**src/rtl/dmem_responder_pkg.sv**
```systemverilog
// dmem_responder_pkg: shared word/mask types and responder FSM states
package dmem_responder_pkg;
  typedef logic [15:0] lc3b_word;
  typedef logic [1:0] lc3b_mem_wmask;
  typedef enum logic [1:0] {IDLE, WAIT, RESP} dmem_resp_state_t;
endpackage

```
**src/rtl/dmem_byte_array.sv**
```systemverilog
// dmem_byte_array: DEPTH x 16-bit storage as two byte lanes, sync per-lane write, comb read
module dmem_byte_array
  import dmem_responder_pkg::*;
#(
  parameter int DEPTH = 256,
  parameter int AW = $clog2(DEPTH)
) (
  input  logic          clk,
  input  logic [1:0]    we,
  input  logic [AW-1:0] adr,
  input  logic [15:0]   wdata,
  output logic [15:0]   rdata
);
  logic [7:0] lo [DEPTH];
  logic [7:0] hi [DEPTH];
  always_ff @(posedge clk) begin
    if (we[0]) lo[adr] <= wdata[7:0];
    if (we[1]) hi[adr] <= wdata[15:8];
  end
  assign rdata = {hi[adr], lo[adr]};
endmodule

```
**src/rtl/dmem_responder.sv**
```systemverilog
// dmem_responder: single-outstanding data-memory slave with fixed LATENCY response
module dmem_responder
  import dmem_responder_pkg::*;
#(
  parameter int DEPTH = 256,
  parameter int LATENCY = 2
) (
  input  logic        clk,
  input  logic        reset,
  input  logic        dmem_cyc,
  input  logic        dmem_stb,
  input  logic        dmem_write,
  input  logic [1:0]  dmem_byte_en,
  input  logic [15:0] dmem_address,
  input  logic [15:0] dmem_wdata,
  output logic        dmem_resp,
  output logic [15:0] dmem_rdata,
  output logic        busy
);
  localparam int AW = $clog2(DEPTH);
  localparam int CW = LATENCY > 1 ? $clog2(LATENCY) : 1;
  dmem_resp_state_t state, state_n;
  logic [CW-1:0] cnt;
  logic [AW-1:0] l_idx, op_idx;
  logic l_we, op_we, req, commit;
  lc3b_mem_wmask l_be, op_be, mem_we;
  lc3b_word l_wdata, op_wdata, mem_rdata;
  logic unused_addr;
  assign unused_addr = &{1'b0, dmem_address[15:AW+1], dmem_address[0]};
  // With LATENCY==1 the access commits on the accept edge, so IDLE uses live inputs
  always_comb begin
    req = dmem_cyc & dmem_stb;
    op_idx = state == IDLE ? dmem_address[AW:1] : l_idx;
    op_we = state == IDLE ? dmem_write : l_we;
    op_be = state == IDLE ? dmem_byte_en : l_be;
    op_wdata = state == IDLE ? dmem_wdata : l_wdata;
    commit = state == IDLE ? req && LATENCY == 1 : state == WAIT && dmem_cyc && cnt == CW'(1);
    mem_we = commit && op_we && !reset ? op_be : 2'b00;
    state_n = state == IDLE ? (req ? (LATENCY == 1 ? RESP : WAIT) : IDLE)
            : state == WAIT ? (!dmem_cyc ? IDLE : cnt == CW'(1) ? RESP : WAIT)
            : IDLE;
  end
  always_ff @(posedge clk or posedge reset) begin
    if (reset) begin
      state <= IDLE;
      cnt <= '0;
      dmem_resp <= 1'b0;
      dmem_rdata <= '0;
      busy <= 1'b0;
    end else begin
      state <= state_n;
      cnt <= state == WAIT ? cnt - CW'(1) : state == IDLE && req ? CW'(LATENCY - 1) : cnt;
      dmem_resp <= state_n == RESP;
      busy <= state_n != IDLE;
      if (commit && !op_we) dmem_rdata <= mem_rdata;
    end
  end
  always_ff @(posedge clk) begin
    if (state == IDLE && req) begin
      l_idx <= dmem_address[AW:1];
      l_we <= dmem_write;
      l_be <= dmem_byte_en;
      l_wdata <= dmem_wdata;
    end
  end
  dmem_byte_array #(.DEPTH(DEPTH)) u_array (
    .clk(clk),
    .we(mem_we),
    .adr(op_idx),
    .wdata(op_wdata),
    .rdata(mem_rdata)
  );
endmodule

```
**config.mk**
```make
export PLATFORM = ihp-sg13g2
export DESIGN_NAME = dmem_responder
export DESIGN_NICKNAME = d
export VERILOG_FILES = /design/src/rtl/dmem_responder_pkg.sv /design/src/rtl/dmem_byte_array.sv /design/src/rtl/dmem_responder.sv
export SDC_FILE = /design/constraint.sdc
export NUM_CORES = 2
export LEC_CHECK = 0
export BUFFER_PORTS_ARGS = -buffer_cell sg13g2_buf_4
export CAP_MARGIN = 20
export CORE_MARGIN = 20
export CORE_UTILIZATION = 24
export DETAILED_ROUTE_END_ITERATION = 7
export PLACE_DENSITY = 0.42
export SKIP_CTS_REPAIR_TIMING = 1
export SLEW_MARGIN = 5
export SYNTH_ARGS = -nofsm -noshare
export SYNTH_HDL_FRONTEND = slang
export SYNTH_HIERARCHICAL = 1
export SYNTH_SLANG_ARGS = --single-unit
```
**constraint.sdc**
```tcl
create_clock -name clk -period 2.2 [get_ports clk]
set_input_delay 0.11 -clock clk [delete_from_list [all_inputs] [get_ports clk]]
set_output_delay 0.11 -clock clk [all_outputs]
set_load 0.03 [all_outputs]
```
==> results.md <==
Critical path:
- The startpoint identified for the worst register-to-register timing path is dmem_resp.
- In this run the critical register-to-register path is captured at dmem_rdata[3].
- The worst setup path is captured at a flip-flop.
- At the worst endpoint, the arrival time is 3.08 ns.
- The reg-to-reg setup timing slack is -0.40 ns.
- The largest driver fanout on the critical path is 8.
- The critical path required time is 2.68 ns.
- The worst setup path is of the flip-flop to flip-flop kind.
- STA classifies the critical path startpoint as a flip-flop.
- Measured in cells, the most critical reg-to-reg path has a length of 14.

Power:
- Dividing total power by cell area gives a power density of 453 nW/um2.
- The static leakage is 68,200 nW.
- The sum of internal, switching and leakage power is 203 mW.
- The worst-case IR drop observed on VDD is 0.0167 V.

Synth:
- The most used flip-flop cell after synthesis is sg13g2_dfrbpq_1.
- After synthesis, the cell types taking the most area are sg13g2_dfrbpq_1 57%, sg13g2_mux2_1 22%, sg13g2_mux4_1 13%.
- The Yosys step of the flow raised 4 warnings.
- The synthesis-stage register bit count is 4,143.
- The count of cell types in the netlist is 37.
- The commonest cells after synthesis are 4,312 x sg13g2_mux2_1, 4,143 x sg13g2_dfrbpq_1, 1,200 x sg13g2_mux4_1.
- The total standard cell area after synthesis is 358,000 um2.
- After synthesis, flip-flops and latches occupy 56.7% of the total area.
- The leading cell type by number of instances after synthesis is sg13g2_mux2_1.
- Of the post-synthesis cell area, the dominant cell type holds 56.7%.
- The gate count after technology mapping is 12,200.
- The post-synthesis area per instance is 29.4 um2.
- The cell type contributing the most total cell area after synthesis is sg13g2_dfrbpq_1.

GRT:
- The global-route Metal3 utilization is 13.0%.
- The global-route usage over all layers is 7.08%.
- In this run the most used layer during global routing was Metal2.
- The Metal2 capacity usage during global routing is 15.5%.
- The first-pass GRT wire length is 1,220,000 um.
- Global routing consumed, on the Metal4 layer, 0.0384% of the routing resources.
- The maximum number of pins on one net before global-route repair is 17.
- The overall overflow remaining after global route is 0.
- The number of global-route vias before repair came to 126,000.
- The number of antenna violations at the first check in global routing is 28.

Layout:
- In the final layout, the share of cells above drive strength 1 is 17.0%.
- The final cell utilization of the core is 30.2%.
- In the final design database the tool counted 18,700 nets.
- The area growth from synthesis to layout is 25.4%.

STA:
- Setup violations remaining at the end of the flow were counted as 1,759.
- The worst hold margin is 0.195 ns.
- The actual transition at the worst max-transition pin is 0.620 ns.
- The hold violation total from the final report is 0.
- The minimum period implied by the final worst setup slack is 2.60 ns.
- The final max-slew violation count is 0.
- The maximum clock skew at final layout is 0.0365 ns.
- Setup repair after global routing could not meet its margin everywhere.
- The post-route fraction of the period consumed by the critical path is 118%.
- The number of max-fanout violations in the final report is 6.
- The headroom to the max-slew limit is 75.3%.
- Based on the critical path, the design can be clocked at up to 384 MHz.
- In the post-route analysis, the smallest setup slack over all paths is -0.401 ns.

Clocking:
- In this run the clock root is driven by a sg13g2_buf_16.
- For the worst-skew pair, the clock arrives at the later sink with an insertion delay of 0.61 ns.
- TritonCTS built the clock tree.
- The clock tree synthesis step divided the H-tree into 7 levels.
- The number of clock buffers added by TritonCTS is 715.
- The longest clock path from root to sink contains 5 buffers.
- Clock-pin slew was measured on the worst setup and hold paths at 0.03 ns.
- The number of clock sinks seen by CTS is 4,143.

Flow run:
- The max-cap violation count is 0.

Status:
- The final reports fail on fanout limit, setup timing.
- The run finished, with violations left.

Hold path:
- The start point of the worst hold path is dmem_address[4].
- The path with the worst hold slack has its endpoint at l_idx[3].
- Along the worst hold path, the cell count comes to 3.
- The path class of the lowest-slack min-delay path is input pin to flip-flop.

Route:
- The total Metal4 wirelength after detailed routing is 6070 um.
- The final layout contains routed wiring with a total length of 895,000 um.
- In this run the remaining antenna-violating nets after routing total 0.
- The count of TritonRoute iterations in the first routing pass is 5.
- For this block, wires on Metal2 add up to 446,000 um.
- The routed design uses 443,000 um of Metal3 wire.
- After detailed routing, the average wire length per cell comes to 48.0 um.
- Using the TritonRoute via totals, the vias-per-cell ratio works out to 5.93.
- The number of DRC violations after detailed-routing iteration 0 is 4,046.
- Summing over every cut layer, the via total after detailed routing is 111,000.
- The residual DRC count is 0.

Floorplanning:
- The count of inserted tapcells is 0.
- The standard cell core area is 1,490,000 um2.
- The die outline height is 1260 um.
- Pin placement for this block handled 57 I/O pins.
- The area enclosed by the die boundary is 1,590,000 um2.
- The floorplan step set the die width to 1260 um.
- In this run the core area contains 322 standard-cell rows.
- The initial utilization of the core area, before any placement, comes to 24.1%.

Placed design:
- The half-perimeter wire length of the detailed placement result is 682,000 um.
- The congestion estimate from routability-driven global placement came to 0.468.
- Buffers placed on the I/O ports in this run total 48.
metrics by stage:
step	setup WS, ns	setup TNS [ns]	instances	cell area (um2)
floorplan	0.146	0	16300	388000
global placement	-0.902	-1429.04	17800	412000
detailed placement	-0.840	-1139.24	17800	412000
CTS	-0.804	-998.62	18500	444000
global route	-0.569	-583.51	18600	448000
finish	-0.401	-85.57	18700	448000
layout make-up:
cell class	count	area, um2
Fill cell	93500	1040000
Sequential cell	4143	203000
Multi-Input combinational cell	6496	134000
Timing Repair Buffer	3153	49200
Clock buffer	721	32700
Tie cell	4123	29900
Inverter	10	81.6
Antenna cell	11	59.9
Clock inverter	1	5.44
report_power, final:
group	switching, mW	total, mW	internal (mW)
Clock	25.2	73.0	47.7
Combinational	12.3	27.4	15.1
Sequential	0.178	103	103
worst max-delay path, stage by stage, from the launching register on:
cell             delay [ns]
sg13g2_dfrbpq_2        0.19
sg13g2_nor2_2          0.07
sg13g2_buf_8           0.10
sg13g2_mux2_2          0.17
sg13g2_buf_16          0.11
sg13g2_buf_16          0.08
sg13g2_buf_1           0.30
sg13g2_mux4_1          0.31
sg13g2_nand2b_1        0.17
sg13g2_nand3_1         0.07
sg13g2_and3_1          0.13
sg13g2_nand4_1         0.34
sg13g2_buf_4           0.18
sg13g2_or3_1           0.14
sg13g2_mux2_1          0.11
metal layers:
| metal | up-vias | part of all wire [%] |
|---|---|---|
| Metal1 | 58500 | - |
| Metal3 | 579 | 49 |
| Metal2 | 51600 | 50 |
| Metal4 | 11 | 0.68 |
| Metal5 | - | 0.037 |
registers in the layout, summed over array words and instances, names as in the netlist, 2 cells and up:
| register | cells |
|---|---|
| u_array/hi | 2048 |
| u_array/lo | 2048 |
| l_be | 2 |
| l_wdata | 16 |
| l_idx | 8 |
| dmem_rdata | 16 |
worst max path at each step:
stage,startpoint,endpoint,slack [ns],cells after the start
floorplan,dmem_resp,u_array/lo[161][0],0.15,16
global placement,state[0],dmem_rdata[4],-0.90,16
detailed placement,state[0],dmem_rdata[4],-0.84,15
CTS,state[0],dmem_rdata[4],-0.80,16
global route,state[0],dmem_rdata[15],-0.57,16
finish,dmem_resp,dmem_rdata[3],-0.40,14
cell usage in the layout, fill, tap and decap left out, types with 14 or more instances in the layout:
master	instances
sg13g2_nand2_1	51
sg13g2_nand3_1	69
sg13g2_buf_4	554
sg13g2_nor3_2	14
sg13g2_buf_2	490
sg13g2_tiehi	4123
sg13g2_nand2b_2	20
sg13g2_buf_16	858
sg13g2_nor2_1	233
sg13g2_nor3_1	38
sg13g2_dlygate4sd3_1	60
sg13g2_nor2_2	225
sg13g2_dfrbpq_1	4141
sg13g2_mux4_1	1200
sg13g2_nand2b_1	61
sg13g2_buf_8	958
sg13g2_o21ai_1	25
sg13g2_nand4_1	25
sg13g2_mux2_2	14
sg13g2_buf_1	954
sg13g2_mux2_1	4298
sg13g2_a22oi_1	118
sg13g2_nand2_2	24
cell families (layout without fill, tap and decap cells):
family                 after synthesis  count (layout)  share of synthesized area [%]
buffers and inverters             1515            3885                           6.01
and+or+nand+nor                    821             821                           2.10
other                                2            4134                        0.00406
muxes                             5512            5512                           34.7
DFF                               4143            4143                           56.7
AOI/OAI and AO/OA                  163             163                          0.487
No activity file was read; power rests on OpenSTA's default activity.
